==> src/rtl/cpu_pkg.sv <==
// Shared definitions for the 5-bit CPU: widths, opcodes, instruction field positions and flags.
package cpu_pkg;

  localparam int DATA_W    = 5;
  localparam int INSTR_W   = 11;
  localparam int ADDR_W    = 3;
  localparam int NUM_REGS  = 4;
  localparam int RAM_DEPTH = 8;

  localparam int OP_HI    = 10;
  localparam int OP_LO    = 7;
  localparam int RA_HI    = 6;
  localparam int RA_LO    = 5;
  localparam int RB_HI    = 4;
  localparam int RB_LO    = 3;
  localparam int IMM_HI   = 4;
  localparam int IMM_LO   = 0;
  localparam int DADDR_HI = 4;
  localparam int DADDR_LO = 2;
  localparam int JADDR_HI = 6;
  localparam int JADDR_LO = 4;

  typedef enum logic [3:0] {
    OP_NOP   = 4'b0000,
    OP_JMP   = 4'b0001,
    OP_JE    = 4'b0010,
    OP_JG    = 4'b0011,
    OP_JL    = 4'b0100,
    OP_LOAD  = 4'b0101,
    OP_ROL   = 4'b0110,
    OP_ROR   = 4'b0111,
    OP_CMP   = 4'b1000,
    OP_SUB   = 4'b1001,
    OP_ADD   = 4'b1010,
    OP_ADDIN = 4'b1011,
    OP_STORE = 4'b1100,
    OP_AND   = 4'b1101,
    OP_OUT   = 4'b1110,
    OP_MOV   = 4'b1111
  } opcode_t;

  typedef struct packed {
    logic eq;
    logic gt;
    logic lt;
  } flags_t;

  // Rotations are modulo the data width, so any 5-bit immediate folds into 0..4.
  function automatic logic [2:0] rot_amount(input logic [DATA_W-1:0] imm);
    return 3'(imm % DATA_W);
  endfunction

endpackage

==> src/rtl/cpu_alu.sv <==
// Combinational datapath for the 5-bit CPU: add/sub/and, rotates and unsigned compare.
module cpu_alu
  import cpu_pkg::*;
(
  input  opcode_t           op,
  input  logic [DATA_W-1:0] a,
  input  logic [DATA_W-1:0] b,
  input  logic [DATA_W-1:0] imm,
  output logic [DATA_W-1:0] result,
  output flags_t            flags
);

  localparam logic [2:0] DW3 = 3'(DATA_W);

  logic [2:0] rot;

  always_comb begin
    rot    = rot_amount(imm);
    result = a;
    case (op)
      OP_ADD, OP_ADDIN: result = a + b;
      OP_SUB:           result = a - b;
      OP_AND:           result = a & b;
      // A shift by the full width yields zero, which keeps rot==0 an identity.
      OP_ROL:           result = (a << rot) | (a >> (DW3 - rot));
      OP_ROR:           result = (a >> rot) | (a << (DW3 - rot));
      default:          result = a;
    endcase
    flags.eq = (a == b);
    flags.gt = (a > b);
    flags.lt = (a < b);
  end

endmodule

==> src/rtl/cpu.sv <==
// Top of the single-cycle 5-bit CPU with unified program/data RAM.
// Define CPU_DEBUG_EN to expose REG0..REG3 and RAM0..RAM7 observation ports.
module cpu
  import cpu_pkg::*;
(
  input  logic                clk,
  input  logic                reset,
  input  logic                PC_Enable,
  input  logic                RAM_Write_Enable,
  input  logic [ADDR_W-1:0]   RAM_Write_Address,
  input  logic [INSTR_W-1:0]  RAM_Write_Data,
  input  logic [DATA_W-1:0]   InD,
  input  logic                InE,
  output logic [DATA_W-1:0]   OutD,
  output logic [ADDR_W-1:0]   PC,
  output logic [INSTR_W-1:0]  PI
`ifdef CPU_DEBUG_EN
  ,
  output logic [DATA_W-1:0]   REG0,
  output logic [DATA_W-1:0]   REG1,
  output logic [DATA_W-1:0]   REG2,
  output logic [DATA_W-1:0]   REG3,
  output logic [INSTR_W-1:0]  RAM0,
  output logic [INSTR_W-1:0]  RAM1,
  output logic [INSTR_W-1:0]  RAM2,
  output logic [INSTR_W-1:0]  RAM3,
  output logic [INSTR_W-1:0]  RAM4,
  output logic [INSTR_W-1:0]  RAM5,
  output logic [INSTR_W-1:0]  RAM6,
  output logic [INSTR_W-1:0]  RAM7
`endif
);

  logic [INSTR_W-1:0] ram [RAM_DEPTH];
  logic [DATA_W-1:0]  regs [NUM_REGS];
  logic [ADDR_W-1:0]  pc;
  logic [ADDR_W-1:0]  pc_inc;
  logic [ADDR_W-1:0]  pc_next;
  logic [DATA_W-1:0]  inr;
  logic [DATA_W-1:0]  out_d;
  flags_t             flags;

  logic [INSTR_W-1:0] instr;
  opcode_t            op;
  logic [1:0]         ra;
  logic [1:0]         rb;
  logic [DATA_W-1:0]  imm;
  logic [ADDR_W-1:0]  daddr;
  logic [ADDR_W-1:0]  jaddr;
  logic [DATA_W-1:0]  alu_b;
  logic [DATA_W-1:0]  alu_result;
  flags_t             alu_flags;

  assign instr = ram[pc];
  assign op    = opcode_t'(instr[OP_HI:OP_LO]);
  assign ra    = instr[RA_HI:RA_LO];
  assign rb    = instr[RB_HI:RB_LO];
  assign imm   = instr[IMM_HI:IMM_LO];
  assign daddr = instr[DADDR_HI:DADDR_LO];
  assign jaddr = instr[JADDR_HI:JADDR_LO];

  // ADDIN sums with the input latch instead of R[rb].
  assign alu_b = (op == OP_ADDIN) ? inr : regs[rb];

  cpu_alu u_alu (
    .op     (op),
    .a      (regs[ra]),
    .b      (alu_b),
    .imm    (imm),
    .result (alu_result),
    .flags  (alu_flags)
  );

  always_comb begin
    pc_inc  = pc + 3'd1;
    pc_next = pc_inc;
    case (op)
      OP_JMP:  pc_next = jaddr;
      OP_JE:   pc_next = flags.eq ? jaddr : pc_inc;
      OP_JG:   pc_next = flags.gt ? jaddr : pc_inc;
      OP_JL:   pc_next = flags.lt ? jaddr : pc_inc;
      default: pc_next = pc_inc;
    endcase
  end

  // External RAM writes take priority; execution only proceeds when no load is in progress.
  always_ff @(posedge clk or negedge reset) begin
    if (!reset) begin
      pc    <= '0;
      inr   <= '0;
      out_d <= '0;
      flags <= '0;
      for (int i = 0; i < NUM_REGS; i++) regs[i] <= '0;
      for (int i = 0; i < RAM_DEPTH; i++) ram[i] <= '0;
    end else begin
      if (InE) inr <= InD;
      if (RAM_Write_Enable) begin
        ram[RAM_Write_Address] <= RAM_Write_Data;
      end else if (PC_Enable) begin
        pc <= pc_next;
        case (op)
          OP_LOAD:  regs[ra] <= ram[daddr][DATA_W-1:0];
          OP_STORE: ram[daddr] <= {{(INSTR_W-DATA_W){1'b0}}, regs[ra]};
          OP_ROL, OP_ROR, OP_SUB, OP_ADD, OP_AND: regs[ra] <= alu_result;
          OP_ADDIN: regs[rb] <= alu_result;
          OP_CMP:   flags <= alu_flags;
          OP_OUT:   out_d <= regs[ra];
          OP_MOV:   regs[ra] <= regs[rb];
          default:  ;
        endcase
      end
    end
  end

  assign OutD = out_d;
  assign PC   = pc;
  assign PI   = instr;

`ifdef CPU_DEBUG_EN
  assign REG0 = regs[0];
  assign REG1 = regs[1];
  assign REG2 = regs[2];
  assign REG3 = regs[3];
  assign RAM0 = ram[0];
  assign RAM1 = ram[1];
  assign RAM2 = ram[2];
  assign RAM3 = ram[3];
  assign RAM4 = ram[4];
  assign RAM5 = ram[5];
  assign RAM6 = ram[6];
  assign RAM7 = ram[7];
`endif

endmodule

==> config.mk <==
export PLATFORM = asap7
export DESIGN_NAME = cpu
export DESIGN_NICKNAME = d
export VERILOG_FILES = /design/src/rtl/cpu_pkg.sv /design/src/rtl/cpu_alu.sv /design/src/rtl/cpu.sv
export SDC_FILE = /design/constraint.sdc
export NUM_CORES = 1
export LEC_CHECK = 0
export CAP_MARGIN = 20
export CORE_MARGIN = 1.5
export CORE_UTILIZATION = 30
export CORNER = WC
export CTS_BUF_LIST = BUFx4_ASAP7_75t_R BUFx8_ASAP7_75t_R BUFx16f_ASAP7_75t_R
export DETAILED_ROUTE_END_ITERATION = 12
export DONT_BUFFER_PORTS = 1
export PLACE_DENSITY = 0.58
export SKIP_LAST_GASP = 1
export SYNTH_ARGS = -nofsm -noshare
export SYNTH_HDL_FRONTEND = slang
export SYNTH_SLANG_ARGS = --single-unit
==> constraint.sdc <==
# times in ps, capacitances in fF
create_clock -name clk -period 1025 [get_ports clk]
set_clock_uncertainty 5 [all_clocks]
set_input_delay 51.25 -clock clk [delete_from_list [all_inputs] [get_ports clk]]
set_output_delay 51.25 -clock clk [all_outputs]
set_load 1 [all_outputs]
## Yosys cells after proc, flatten, opt, wreduce, memory -nomap -nowiden

Index checks and enable logic that the tools add are counted.

| operators by class | value |
|---|---|
| $add $sub $neg | 4 |
| div/mod/pow operators | 1 |
| $lt $le $gt $ge | 11 |
| equal/unequal tests | 16 |
| shift-type cells | 4 |
| muxes and demuxes | 36 |
| bitwise logic cells | 9 |
| reductions and logical operators | 14 |

Operators by type and width:

| operator | number |
|---|---|
| $mux W88 | 3 |
| $bwmux W88 | 2 |
| $bwmux W20 | 4 |
| $pmux W20 S4 | 1 |
| $bmux W11 S3 | 2 |
| $demux W11 S3 | 2 |
| $mux W5 | 9 |
| $mux W11 | 4 |
| $eq A4 B4 Y1 const B | 8 |
| $mod A5 B3 Y32 const B | 1 |
| $pmux W5 S5 | 1 |
| $bmux W5 S2 | 2 |
| $demux W5 S2 | 2 |
| $eq A4 B3 Y1 const B | 4 |
| $ge A4 B4 Y1 const B | 3 |
| $not A3 Y4 | 3 |
| $pmux W3 S4 | 1 |
| $or A5 B5 Y5 | 2 |
| $shl A5 B3 Y5 | 2 |
| $shr A5 B3 Y5 | 2 |
| $mux W3 | 3 |
| $reduce_and A3 Y1 | 3 |
| $eq A4 B2 Y1 const B | 2 |
| $lt A4 B1 Y1 const B | 2 |
| 19 further kinds | 27 |

| word-level totals | value |
|---|---|
| flip-flop bits (word level) | 124 |
| input port bits | 24 |
| output and inout port bits | 19 |

## Longest topological paths before layout

Gate-level depths: netlist (run 1).

| depth | value |
|---|---|
| depth in word-level cells | 13 |
| depth in mapped cells | 26 |
| depth with buffers taken out | 22 |

## Cells and area by module

A second synthesis (run 1) with hierarchy kept.

| unflattened totals | value |
|---|---|
| cell total of the unflattened synthesis | 1280 |
| area total of the unflattened synthesis | 163.617 um^2 |

By module, submodules not included:

| module | times used | cells each | area each (um^2) |
|---|---|---|---|
| cpu | 1 | 1107 | 145.348 |
| cpu_alu | 1 | 173 | 18.269 |

## Worst setup path after synthesis (run 1)

No wires, ideal clock.

| timing | value |
|---|---|
| kind | flip-flop to flip-flop |
| from | reg pc[2] (netlist: PC[2]) |
| to | reg regs[9] (netlist name) |
| arrival | 1121.8 ps |
| required time | 1008.1 ps |
| setup slack | -113.8 ps |
| stages on the path, launching flop included | 25 |
| buffers on the path | 3 |
| cells stage by stage | DFFASRHQNx1 > BUFx2 > BUFx2 > NOR2x1 > OA211x2 > AO21x1 > OA22x2 > NAND2x1 > BUFx2 > AO21x1 > INVx1 > FAx1 > INVx1 > FAx1 > INVx1 > FAx1 > FAx1 > INVx1 > AO32x1 > AO31x2 > AO221x1 > OR4x1 > OA21x2 > AO221x1 > OA21x2 |

| between the ends | value |
|---|---|
| cells in the longest elaborated chain, start to end | 13 |

Ends and longest elaborated chain:

| element | RTL line | RTL |
|---|---|---|
| start, declared | cpu.sv:36 | `logic [ADDR_W-1:0] pc;` |
| start signal, assigned | cpu.sv:100 | `pc <= pc_next;` |
| $not A3 Y4 (implied by the code) (*) | cpu.sv:54 | `assign instr = ram[pc];` |
| $bmux W11 S3 (*) | cpu.sv:54 |  |
| $mux W11 (implied by the code) (*) (2 in a row) | cpu.sv:54 |  |
| branches (longest 9 deep; another with $mod A5 B3 Y32) | -- |  |
| end signal, assigned by index | cpu.sv:102 | `OP_LOAD: regs[ra] <= ram[daddr][DATA_W-1:0];` |
| end signal, assigned by index | cpu.sv:104 | `OP_ROL, OP_ROR, OP_SUB, OP_ADD, OP_AND: regs[ra] <= alu_result;` |
| end signal, assigned by index | cpu.sv:105 | `OP_ADDIN: regs[rb] <= alu_result;` |
| end, declared | cpu.sv:35 | `logic [DATA_W-1:0] regs [NUM_REGS];` |

Mark *: on every way between the ends. The select of a mux whose other input is x is not followed.
A chain may end at the register's enable or synchronous reset.

## Final worst setup path (run 1)

| timing | value |
|---|---|
| from | reg pc[0] (netlist: PC[0]) |
| to | reg regs[4] (netlist name) |

Same word-level chain as after synthesis.

==> results.txt, run 1 <==
The average via count per standard cell came out at between 8 and 9. Synthesis produced a netlist whose cell count is 1143. The total DRC errors in the routed layout came out at 0. The detailed router's first-iteration violation count came out at slightly below 500. The number of clock sinks came out at 124. The root buffer cell chosen for the clock tree is BUFx8_ASAP7_75t_R. The via count of the first global-routing pass is 10796. The highest clock rate came out at around 920 MHz.

Counting flops with an async set or reset pin after synthesis yields a share of 100%. The capture instance of the worst register-to-register path is regs[4]. The level count of the clock H-tree came out at 4. Buffers inserted during clock tree synthesis total 17. Once routing completed, OpenROAD measured the worst setup slack at -57.2 ps. The wire length of the first global-routing pass is approximately 6400 µm.

The checks that failed: setup timing. The proportion of synthesized chip area in sequential cells is roughly 33%. The worst register-to-register path begins at PC[0]. The aggregate negative setup slack is -356 ps. The length of routed wiring on M2 is 1670 µm.

The biggest area contributor in the post-synthesis netlist is DFFASRHQNx1_ASAP7_75t_R. The fraction of layout instances using a drive strength above 1 came out at between 30% and 40%. The min-delay analysis places its worst path in the category primary input to flop. The final weighted congestion of routability-driven global placement is roughly 0.6. Measured in cells, the most critical reg-to-reg path has a length of 20. The overall global routing resource usage came out at 8.30%. The total routed wirelength is 4340 µm. Port buffering added 0 buffers. The fraction of synthesized cell area taken by the top area cell type is 32.7%. The summed instance area of the synthesized netlist came out at roughly 140 µm². The worst path in the final design needs a cycle of 1082 ps, including I/O delays and setup. STA classifies the critical path startpoint as a flop. In this run the core area contains 80 standard-cell rows. The most used flip-flop cell after synthesis is DFFASRHQNx1_ASAP7_75t_R. The number of maximum-capacitance constraint violations came out at 0. The die outline width came out at ~25 µm. The headroom to the max-slew limit is between 30% and 40%.

The number of endpoints with negative hold slack in the final report is 0. Sorting the synthesized cells by area gives the leading types as DFFASRHQNx1_ASAP7_75t_R 33%, AO21x1_ASAP7_75t_R 10%, OA211x2_ASAP7_75t_R 5.8%, OA21x2_ASAP7_75t_R 4.5%, NAND2x1_ASAP7_75t_R 4.4%. The total vias in the final route came out at ~13000. The data arrival time of the critical path came out at about 1200 ps.

The final number of max-transition violations is 0. The die area came out at between 600 and 700 µm². The wire-length estimate of the detail-placed layout is 3230 µm. The worst path uses 106% of the clock period. The number of antenna diodes in the final layout is 0.

The signed area change from the synthesized netlist to the final layout is 19.0%. In this run the mean area of a mapped cell was approximately 0.13 µm². The register-to-register path setup slack is -57 ps. The worst endpoint required time came out at 1123 ps. For this configuration, the core starts out at a cell density of 30.5%. Setup violations remaining at the end of the flow were counted as 8.

Setup repair after global routing could not meet its margin everywhere. Clock latency on the worst-skew pair, taken at its later pin, is about 120 ps. The final global-route overflow total came out at 0. The critical path is of the flop to flop type.

The length of routed M3 wiring is 2110 µm. The number of synthesis warnings came out at 1. The core area came out at 472 µm².

The register bit total from synthesis is between 100 and 150. Detailed routing placed a total of 423 µm of wire on M4. In this run the worst setup path terminates at regs[4]. The count of different cell masters after synthesis came out at 42. The pin count of the biggest net entering global routing came out at approximately 130. The first detailed-routing pass took 4 iterations. The maximum buffer depth of the clock tree is 2. The number of nets still failing antenna checks after routing is 0. The most critical setup path has its startpoint at PC[0]. The final layout net count came out at ~1400. At the pin with the least slew margin, the transition time is approximately 220 ps. The floorplan die height came out at around 25 µm. The highest fanout seen on the critical path came out at 17. The element type at the critical path end is a flop. The CTS clock-pin slew for the worst setup and hold paths came out at ~20 ps. The post-detailed-route wirelength per cell came out at between 2 and 3 µm. The run finished, with violations left. The top-level port count is 43. TritonCTS built the clock tree.
## cell type report
type | count | area, µm²
clock inverters | 14 | 2.19
multi-input cells | 780 | 83.1
tie cells | 124 | 5.42
flip-flops and latches | 124 | 47.0
inverters | 146 | 6.63
clock buffers | 18 | 5.41
well taps | 160 | 4.67
fillers | 2292 | 301
repair buffers | 201 | 16.9
## through the flow
| stage | utilization [%] | instances | hold slack (ps) | setup slack (ps) | instance area (µm²) |
|---|---|---|---|---|---|
| global route | 36.3 | 1567 | 0.900 | -91.4 | 171 |
| finish | 36.3 | 1567 | 0.0828 | -57.2 | 171 |
| detailed placement | 33.2 | 1459 | 32.1 | -55.7 | 157 |
| global placement | 33.2 | 1459 | 31.8 | -50.1 | 157 |
| floorplan | - | 1266 | 18.0 | -64.2 | 150 |
| CTS | 36.0 | 1561 | 0.271 | -57.3 | 170 |
## cell usage in the layout, fill, tap and decap left out, drive strengths merged
| cell type | n |
|---|---|
| AND2 | 39 |
| AND3 | 53 |
| AND4 | 10 |
| AND5 | 2 |
| AO21 | 166 |
| AO211 | 4 |
| AO22 | 46 |
| AO221 | 33 |
| AO222 | 2 |
| AO31 | 3 |
| AO32 | 47 |
| AOI21 | 14 |
| AOI211 | 10 |
| AOI22 | 9 |
| AOI221 | 1 |
| BUF | 219 |
| CKINVDC | 4 |
| DFFASRHQN | 124 |
| FA | 7 |
| INV | 156 |
| NAND2 | 76 |
| NOR2 | 22 |
| NOR3 | 6 |
| OA21 | 64 |
| OA211 | 71 |
| OA22 | 1 |
| OA33 | 4 |
| OAI21 | 17 |
| OAI22 | 2 |
| OR2 | 14 |
| OR3 | 45 |
| OR4 | 4 |
| TIEHI | 124 |
| XNOR2 | 8 |
## routing by layer
| metal | part of all wire, % | global-route usage, % |
|---|---|---|
| M2 | 38 | 19.7 |
| M4 | 9.7 | 2.02 |
| M6 | 0 | 0 |
| M7 | 0 | 0 |
| M3 | 49 | 16.6 |
| M5 | 3.2 | 2.15 |
## synthesized netlist by cell type, drive strengths merged, types with 6 or more instances
cell	number
AO21	166
INV	146
DFFASRHQN	124
BUF	92
NAND2	76
OA211	71
OA21	64
AND3	53
AO32	47
AO22	46
OR3	45
AND2	39
AO221	33
NOR2	22
OAI21	17
AOI21	14
OR2	14
AND4	10
AOI211	10
AOI22	9
XNOR2	8
FA	7
NOR3	6
## worst min path at each step
stage,slack [ps],startpoint,depth (start not counted),end
after global routing,0.9,RAM_Write_Data[9],3,ram[31]
after global placement,32,reset,0,regs[13]
final,0.08,RAM_Write_Data[9],3,ram[31]
after CTS,0.3,RAM_Write_Data[2],3,ram[35]
after detailed placement,32,reset,0,regs[13]
after floorplan,18,reset,0,OutD[0]
## worst max-delay path, stage by stage, from the launching register on
cell and delay (ps):
DFFASRHQNx1_ASAP7_75t_R 97, BUFx6f_ASAP7_75t_R 42, BUFx6f_ASAP7_75t_R 39, NAND2x1_ASAP7_75t_R 18
OA211x2_ASAP7_75t_R 57, OR3x2_ASAP7_75t_R 75, BUFx2_ASAP7_75t_R 42, AO221x1_ASAP7_75t_R 55
AO31x2_ASAP7_75t_R 39, BUFx2_ASAP7_75t_R 34, OR2x2_ASAP7_75t_R 40, FAx1_ASAP7_75t_R 45
FAx1_ASAP7_75t_R 51, FAx1_ASAP7_75t_R 66, XNOR2x2_ASAP7_75t_R 73, AO31x2_ASAP7_75t_R 30
AO221x1_ASAP7_75t_R 45, OR4x2_ASAP7_75t_R 89, OA21x2_ASAP7_75t_R 45, AO221x1_ASAP7_75t_R 43
OA21x2_ASAP7_75t_R 27
## sequential cells by signal, indices dropped and copies added, names as in the netlist
register,cells
inr,5
flags,3
OutD,5
ram,88
PC,3
regs,20
## logic make-up after synthesis
kind of cell / after synthesis / synth area share (%)
AND/OR/NAND/NOR: 271 / 17.1
other: 1 / 0.0304
flip-flops: 124 / 32.7
adder cells (fa/ha/maj): 7 / 0.993
XOR/XNOR: 8 / 0.892
AO/OA/AOI/OAI: 494 / 38.6
buffers and inverters: 238 / 9.71
## timing repair
item                                    in CTS  in global routing
setup buffers                                0                  2
endpoints found under the setup margin      11                 15
pin swaps                                    1                  5
hold endpoints to repair                   220                 30
hold buffers                                70                  2
Power of run 1 is left out: the tool's default activity adds up to more than one toggle a clock period on the data nets, which glitch-free logic cannot reach.
==> run 2: changes to the inputs <==
--- a/config.mk
+++ b/config.mk
@@ -13,6 +13,7 @@
 export DETAILED_ROUTE_END_ITERATION = 12
 export DONT_BUFFER_PORTS = 1
 export PLACE_DENSITY = 0.58
+export RECOVER_POWER = 100
 export SKIP_LAST_GASP = 1
 export SYNTH_ARGS = -nofsm -noshare
 export SYNTH_HDL_FRONTEND = slang
==> results.txt, run 2 (synthesis results as in run 1) <==
The via count of the first global-routing pass came to about 11000. The total routed wirelength is 4350 µm. The number of core rows came out at 80.

The number of cells on the worst hold path is 3. The worst path uses 105% of the clock period. The number of endpoints with negative hold slack in the final report was 0. In the routed design, unresolved DRC markers number 0.

The clock network latency to the later pin of the worst-skew pair is between 100 and 150 ps. The critical path in this run is classified as flop to flop. The number of flip-flops under the largest register name is slightly below 90. The starting density of the core came out at a little under a third. The slew at the pin closest to its max-slew limit is 373 ps.

Data on the critical path arrives at its endpoint at approximately 1200 ps. The number of maximum-capacitance constraint violations is 0. The worst-case setup slack after placement is -55.7 ps. The most flop-heavy register is ram. The port buffer count came out at 0. TritonCTS built the clock tree. The floorplan die height is approximately 25 µm. The number of cells on the worst reg-to-reg path is 22. The endpoint identified for the worst register-to-register timing path is regs[4]. The core area came out at about 470 µm². CTS built an H-tree with a depth of 4. The die outline width is ~25 µm. In this run the most critical hold path is launched from RAM_Write_Data[9]. The highest clock rate is 927 MHz.

The final layout net count is approximately 1400. The number of nets still failing antenna checks after routing is 0. The maximum buffer depth of the clock tree came out at 2. The total clock buffers created by CTS came out at 17. The worst hold slack across all endpoints is ~0.41 ps.

The detailed router's first-iteration violation count came out at ~470. In this run the critical register-to-register path is launched from PC[0]. The area growth from synthesis to layout is 18.3%. The average via count per standard cell came out at 8.07. The fraction of layout instances using a drive strength above 1 came out at approximately a third. The final critical-path required period is approximately 1100 ps. The die area is 620 µm². The startpoint type of the worst setup path is a flop. The overall global routing resource usage is 8.30%. The slack of the critical path came out at -54.3 ps. between 40 and 50 I/O pins were placed. The headroom to the max-slew limit is -16.7%. The leading cell type in the layout, fill and taps excluded is BUFx2_ASAP7_75t_R. The instance area at placement came out at 157 µm². The library cells used most frequently in the layout, excluding fill and tap cells, are 174 x BUFx2_ASAP7_75t_R, 165 x AO21x1_ASAP7_75t_R, 138 x INVx1_ASAP7_75t_R, 124 x DFFASRHQNx1_ASAP7_75t_R, 124 x TIEHIx1_ASAP7_75t_R. Setup slack on the worst reg-to-reg path comes out at -54 ps. The filler cell count in the final layout is between 2000 and 2500. The highest fanout seen on the critical path is 26. The element type at the critical path end is a flop. After clock tree synthesis, the clock-pin slew on the worst setup and hold paths is around 20 ps. The total vias in the final route came out at ~13000.

The post-detailed-route wirelength per cell is roughly 2.8 µm. The design area is ~170 µm². Routability-driven placement finished with a final weighted congestion of about 0.6. The largest registers in the layout are ram (88), regs (20). The pin count of the biggest net entering global routing is 125. The detailed-router iteration count before antenna repair is 4. The final number of max-transition violations is 55. The path with the worst hold slack has its endpoint at ram[31].

The number of clock sinks is about 120. The placed wire-length estimate after detailed placement came out at about 3200 µm. The tree is rooted in a BUFx8_ASAP7_75t_R. Setup violations remaining at the end of the flow were counted as 8.

The count of inserted antenna diode cells is 0. The first global-routing pass estimated around 6400 µm of wire. Setup repair after global routing could not meet its margin everywhere. The run finished, with violations left. The tightest min-delay check is of the primary input to flop type. The final global-route overflow total came out at 0. The worst endpoint required time is between 1000 and 1500 ps. The checks that failed: slew limit, setup timing.
[run 2: changes by cell type in the layout (fill, tap and decap cells not counted)]
cell and delta:
BUFx2_ASAP7_75t_R +4, BUFx24_ASAP7_75t_R -2, BUFx8_ASAP7_75t_R -1, BUFx6f_ASAP7_75t_R -1, INVx1_ASAP7_75t_R +5, NAND2x1_ASAP7_75t_R +1
INVx2_ASAP7_75t_R -5, NAND2x2_ASAP7_75t_R -1
[run 2: worst max-delay path by stage]
stage | from | to | slack, ps | depth (start not counted)
CTS | PC[0] | regs[9] | -57 | 23
finish | PC[0] | regs[4] | -54 | 22
global placement | PC[0] | regs[4] | -50 | 23
global route | PC[0] | regs[4] | -91 | 23
detailed placement | PC[0] | regs[4] | -56 | 23
floorplan | PC[2] | regs[9] | -64 | 24
[run 2: through the flow]
step                      instances  util [%]  TNS (ps)
after floorplan                1266         -      -254
after CTS                      1561      36.0      -330
after detailed placement       1459      33.2      -270
after global routing           1567      36.0      -752
final                          1567      36.0      -324
after global placement         1459      33.2      -224
[run 2: timing repair]
item | CTS | global route
setup endpoints to repair | 11 | 15
setup buffers | 0 | 2
hold buffers | 70 | 2
pin swaps | 1 | 5
hold endpoints to repair | 220 | 30
[run 2: area by class of cell]
| cell class | instances | area (µm²) | share of cell area (%) |
|---|---|---|---|
| tie cells | 124 | 5.42 | 3.19 |
| repair buffers | 201 | 16.0 | 9.37 |
| clock inverters | 14 | 2.19 | 1.28 |
| clock buffers | 18 | 5.41 | 3.18 |
| inverters | 146 | 6.56 | 3.85 |
| multi-input cells | 780 | 83.0 | 48.8 |
| well taps | 160 | 4.67 | 2.74 |
| flip-flops and latches | 124 | 47.0 | 27.6 |
[run 2: routing by layer]
layer | wire (µm) | part of all wire, % | vias to the layer above | global-route usage [%]
M1 | - | - | 4523 | -
M2 | 1660 | 38 | 7104 | 19.7
M3 | 2120 | 49 | 924 | 16.6
M4 | 426 | 9.8 | 100 | 2.02
M5 | 137 | 3.2 | 0 | 2.15
M6 | 0 | 0 | 0 | 0
M7 | 0 | 0 | - | 0
[run 2: critical path, cell delays in order, from the launching register on]
cell                     delay (ps)
DFFASRHQNx1_ASAP7_75t_R         104
BUFx10_ASAP7_75t_R               59
BUFx6f_ASAP7_75t_R               36
OA211x2_ASAP7_75t_R              50
OR3x1_ASAP7_75t_R                64
AND3x1_ASAP7_75t_R               36
AO221x1_ASAP7_75t_R              54
NAND2x1_ASAP7_75t_R              35
NOR2x2_ASAP7_75t_R               27
FAx1_ASAP7_75t_R                 33
INVx1_ASAP7_75t_R                27
FAx1_ASAP7_75t_R                 33
INVx1_ASAP7_75t_R                27
FAx1_ASAP7_75t_R                 49
FAx1_ASAP7_75t_R                 79
INVx1_ASAP7_75t_R                20
AO32x1_ASAP7_75t_R               46
AO31x2_ASAP7_75t_R               31
AO221x1_ASAP7_75t_R              45
OR4x2_ASAP7_75t_R                89
OA21x2_ASAP7_75t_R               45
AO221x1_ASAP7_75t_R              43
OA21x2_ASAP7_75t_R               27
Power of run 2 is left out for the same reason.
==> run 3: changes to the inputs <==
--- a/config.mk
+++ b/config.mk
@@ -12,7 +12,7 @@
 export CTS_BUF_LIST = BUFx4_ASAP7_75t_R BUFx8_ASAP7_75t_R BUFx16f_ASAP7_75t_R
 export DETAILED_ROUTE_END_ITERATION = 12
 export DONT_BUFFER_PORTS = 1
-export PLACE_DENSITY = 0.58
+export PLACE_DENSITY = 0.55
 export RECOVER_POWER = 100
 export SKIP_LAST_GASP = 1
 export SYNTH_ARGS = -nofsm -noshare
==> results.txt, run 3 (synthesis results as in run 1) <==
TritonCTS built the clock tree. Clock latency on the worst-skew pair, taken at its later pin, is 130 ps. The CTS clock-pin slew for the worst setup and hold paths came out at ~19 ps. The via count of the first global-routing pass came out at ~11000.

The core area is approximately 470 µm². The slowest cell on the critical path is DFFASRHQNx1_ASAP7_75t_R. The die outline width is around 25 µm. Clock tree synthesis inserted a total of 17 buffers. Traced cell by cell, the critical path runs through BUFx3 > BUFx6f > NAND2x1 > OA211x2 > OR3x1 > NAND2x1 > AO221x1 > OA21x2 > AO21x2 > INVx2 > FAx1 > INVx1 > FAx1 > INVx1 > FAx1 > FAx1 > INVx1 > AO32x1 > AO31x2 > AO221x1 > OR4x2 > OA21x2 > AO221x1 > OA21x2.

The highest fanout seen on the critical path is 8. The total of endpoints with negative setup slack in the final report is 20. The worst reg-to-reg path cell count came out at 24. The checks that failed: slew limit, setup timing.

The worst setup path is of the flop to flop kind. The most numerous cell on the critical path is FAx1_ASAP7_75t_R. In the final layout, the share of cells above drive strength 1 is about 34%.

The number of core rows came out at 80. The slew at the pin closest to its max-slew limit came out at around 460 ps. The total area of multi-input combinational cells came out at 83.2 µm². The register-to-register path setup slack came out at -73 ps. The kind of cell with the highest combined delay along the critical path is compound AO/OA/AOI/OAI gates.

The wire length of the first global-routing pass came out at roughly 6500 µm. The flow ran to the end, but the final reports show violations. The final number of max-transition violations is 66. Counting along the longest clock path gives a buffer depth of 2.

The final critical-path required period is between 1000 and 1500 ps. The number of cells on the worst hold path came out at 2. The final weighted congestion of routability-driven global placement is 0.595. The headroom to the max-slew limit came out at -43.8%. The count of buffering cells on the critical path with inverters included came out at 6.

The startpoint identified for the worst hold timing path is RAM_Write_Enable. From bottom edge to top edge, the die measures 24.9 µm. The routed design has between 4000 and 5000 µm of wire. The worst stage delay on the critical path is around 94 ps.

The capture instance of the worst register-to-register path is regs[9]. The length of routed wiring on M2 came out at between 1500 and 2000 µm. The highest clock rate is around 900 MHz. The detailed router placed 12829 vias in this run.

Setup repair after global routing could not meet its margin everywhere. The placed wire-length estimate after detailed placement came out at approximately 3300 µm. The worst hold path terminates at ram[14]. The length of routed M3 wiring came out at ~2200 µm. The tree is rooted in a BUFx8_ASAP7_75t_R.

The port buffer count came out at 0. The post-detailed-route wirelength per cell came out at approximately 2.9 µm. Setup slack on the critical path of the routed design comes to -72.8 ps. The final critical-path share of the clock period is 107%. The largest registers in the layout are ram (88), regs (20). The library cells used most frequently in the layout, excluding fill and tap cells, are 177 x BUFx2_ASAP7_75t_R, 165 x AO21x1_ASAP7_75t_R, 138 x INVx1_ASAP7_75t_R, 124 x DFFASRHQNx1_ASAP7_75t_R, 124 x TIEHIx1_ASAP7_75t_R. The worst endpoint required time is roughly 1100 ps.

Once detail routing completed, the nets flagged for antenna violations numbered 0. Global routing used 8.57% of the available tracks. The signed area change from the synthesized netlist to the final layout is 19.6%. The number of endpoints with negative hold slack in the final report is 0. STA classifies the critical path startpoint as a flop.

The data arrival time of the critical path is between 1000 and 1500 ps. Once the floorplan was initialized, standard cells occupied 30.5% of the core. The count of inserted antenna diode cells came out at 0. Summed over all failing endpoints, the final setup total negative slack is -852 ps.

In the final design database the tool counted between 1000 and 1500 nets. Leaving out fill and tap cells, the most frequent cell in the layout is BUFx2_ASAP7_75t_R. The most flop-heavy register is ram. The die area is 620 µm².

The element type at the critical path end is a flop. The top-level port count is 43. The M4 layer wire length in the routed design came out at 434 µm. The number of clock sinks came out at approximately 120. The worst flop-to-flop path startpoint is PC[0]. The final global-route overflow total is 0. CTS built an H-tree with a depth of 4. The pin count of the biggest net entering global routing is 125. In this run, the number of DRC markers left after iteration 0 of detailed routing was roughly 350.

The min-delay analysis places its worst path in the category primary input to flop. The number of maximum-capacitance constraint violations is 0. The average via count per standard cell is approximately 8.1. The register with the most flip-flops in the layout has about 90 of them.

Summing all flip-flop and latch instances after layout gives 47.0 µm². Before antenna repair, the detailed router went through 4 iterations. The total DRC errors in the routed layout came out at 0. The filler cell count in the final layout came out at 2335.
==> run 3: changes by cell type in the layout (fill, tap and decap cells not counted), sizes merged <==
cell     delta
BUF        +16
CKINVDC     -2
INV         +2
OA33        +1
==> run 3: worst max path at each step <==
stage | cells past startpoint | to | slack [ps] | start
2_1_floorplan | 24 | regs[9] | -64 | PC[2]
3_3_place_gp | 23 | regs[4] | -48 | PC[0]
3_5_place_dp | 23 | regs[9] | -52 | PC[0]
4_1_cts | 23 | regs[19] | -49 | PC[0]
5_1_grt | 24 | regs[9] | -90 | PC[0]
6_report | 24 | regs[9] | -73 | PC[0]
==> run 3: what timing repair did <==
action | 4_1_cts | 5_1_grt
endpoints found under the hold margin | 220 | 35
cloned | 6 | 1
pin swaps | 10 | 8
setup buffers | 9 | 7
hold buffers | 68 | 7
setup endpoints to repair | 8 | 20
==> run 3: through the flow <==
step                cells  hold slack [ps]  instance area (µm²)  util (%)  setup WS (ps)
floorplan            1266             18.0                  150         -          -64.2
global placement     1452             32.6                  157      33.1          -47.8
detailed placement   1452             32.9                  157      33.1          -51.8
CTS                  1567            0.367                  171      36.1          -48.8
global route         1584            0.942                  172      36.4          -89.8
finish               1584             2.16                  172      36.4          -72.8
==> run 3: final cells by class <==
cell class / instances / area share, %
multi-input cells: 781 / 48.4
flip-flops and latches: 124 / 27.3
well taps: 160 / 2.71
inverters: 146 / 3.81
clock inverters: 14 / 1.04
clock buffers: 18 / 3.19
repair buffers: 217 / 10.4
tie cells: 124 / 3.15
==> run 3: worst reg2reg max path: cells and delay by family, from the launching register on <==
kind | cells | stage delay, ps
AOI/OAI and AO/OA | 10 | 416
and+or+nand+nor | 4 | 205
adders and majority gates | 4 | 195
buffers and inverters | 6 | 158
DFF | 1 | 94
==> run 3: layer usage <==
layer | part of all wire, % | track usage, % | vias up
M5 | 2.9 | 2.25 | 4
M1 | - | - | 4563
M7 | 0 | 0 | -
M2 | 38 | 19.9 | 7246
M6 | 0.15 | 0 | 0
M4 | 9.6 | 2.57 | 87
M3 | 49 | 17.1 | 929
Power of run 3 is left out for the same reason.
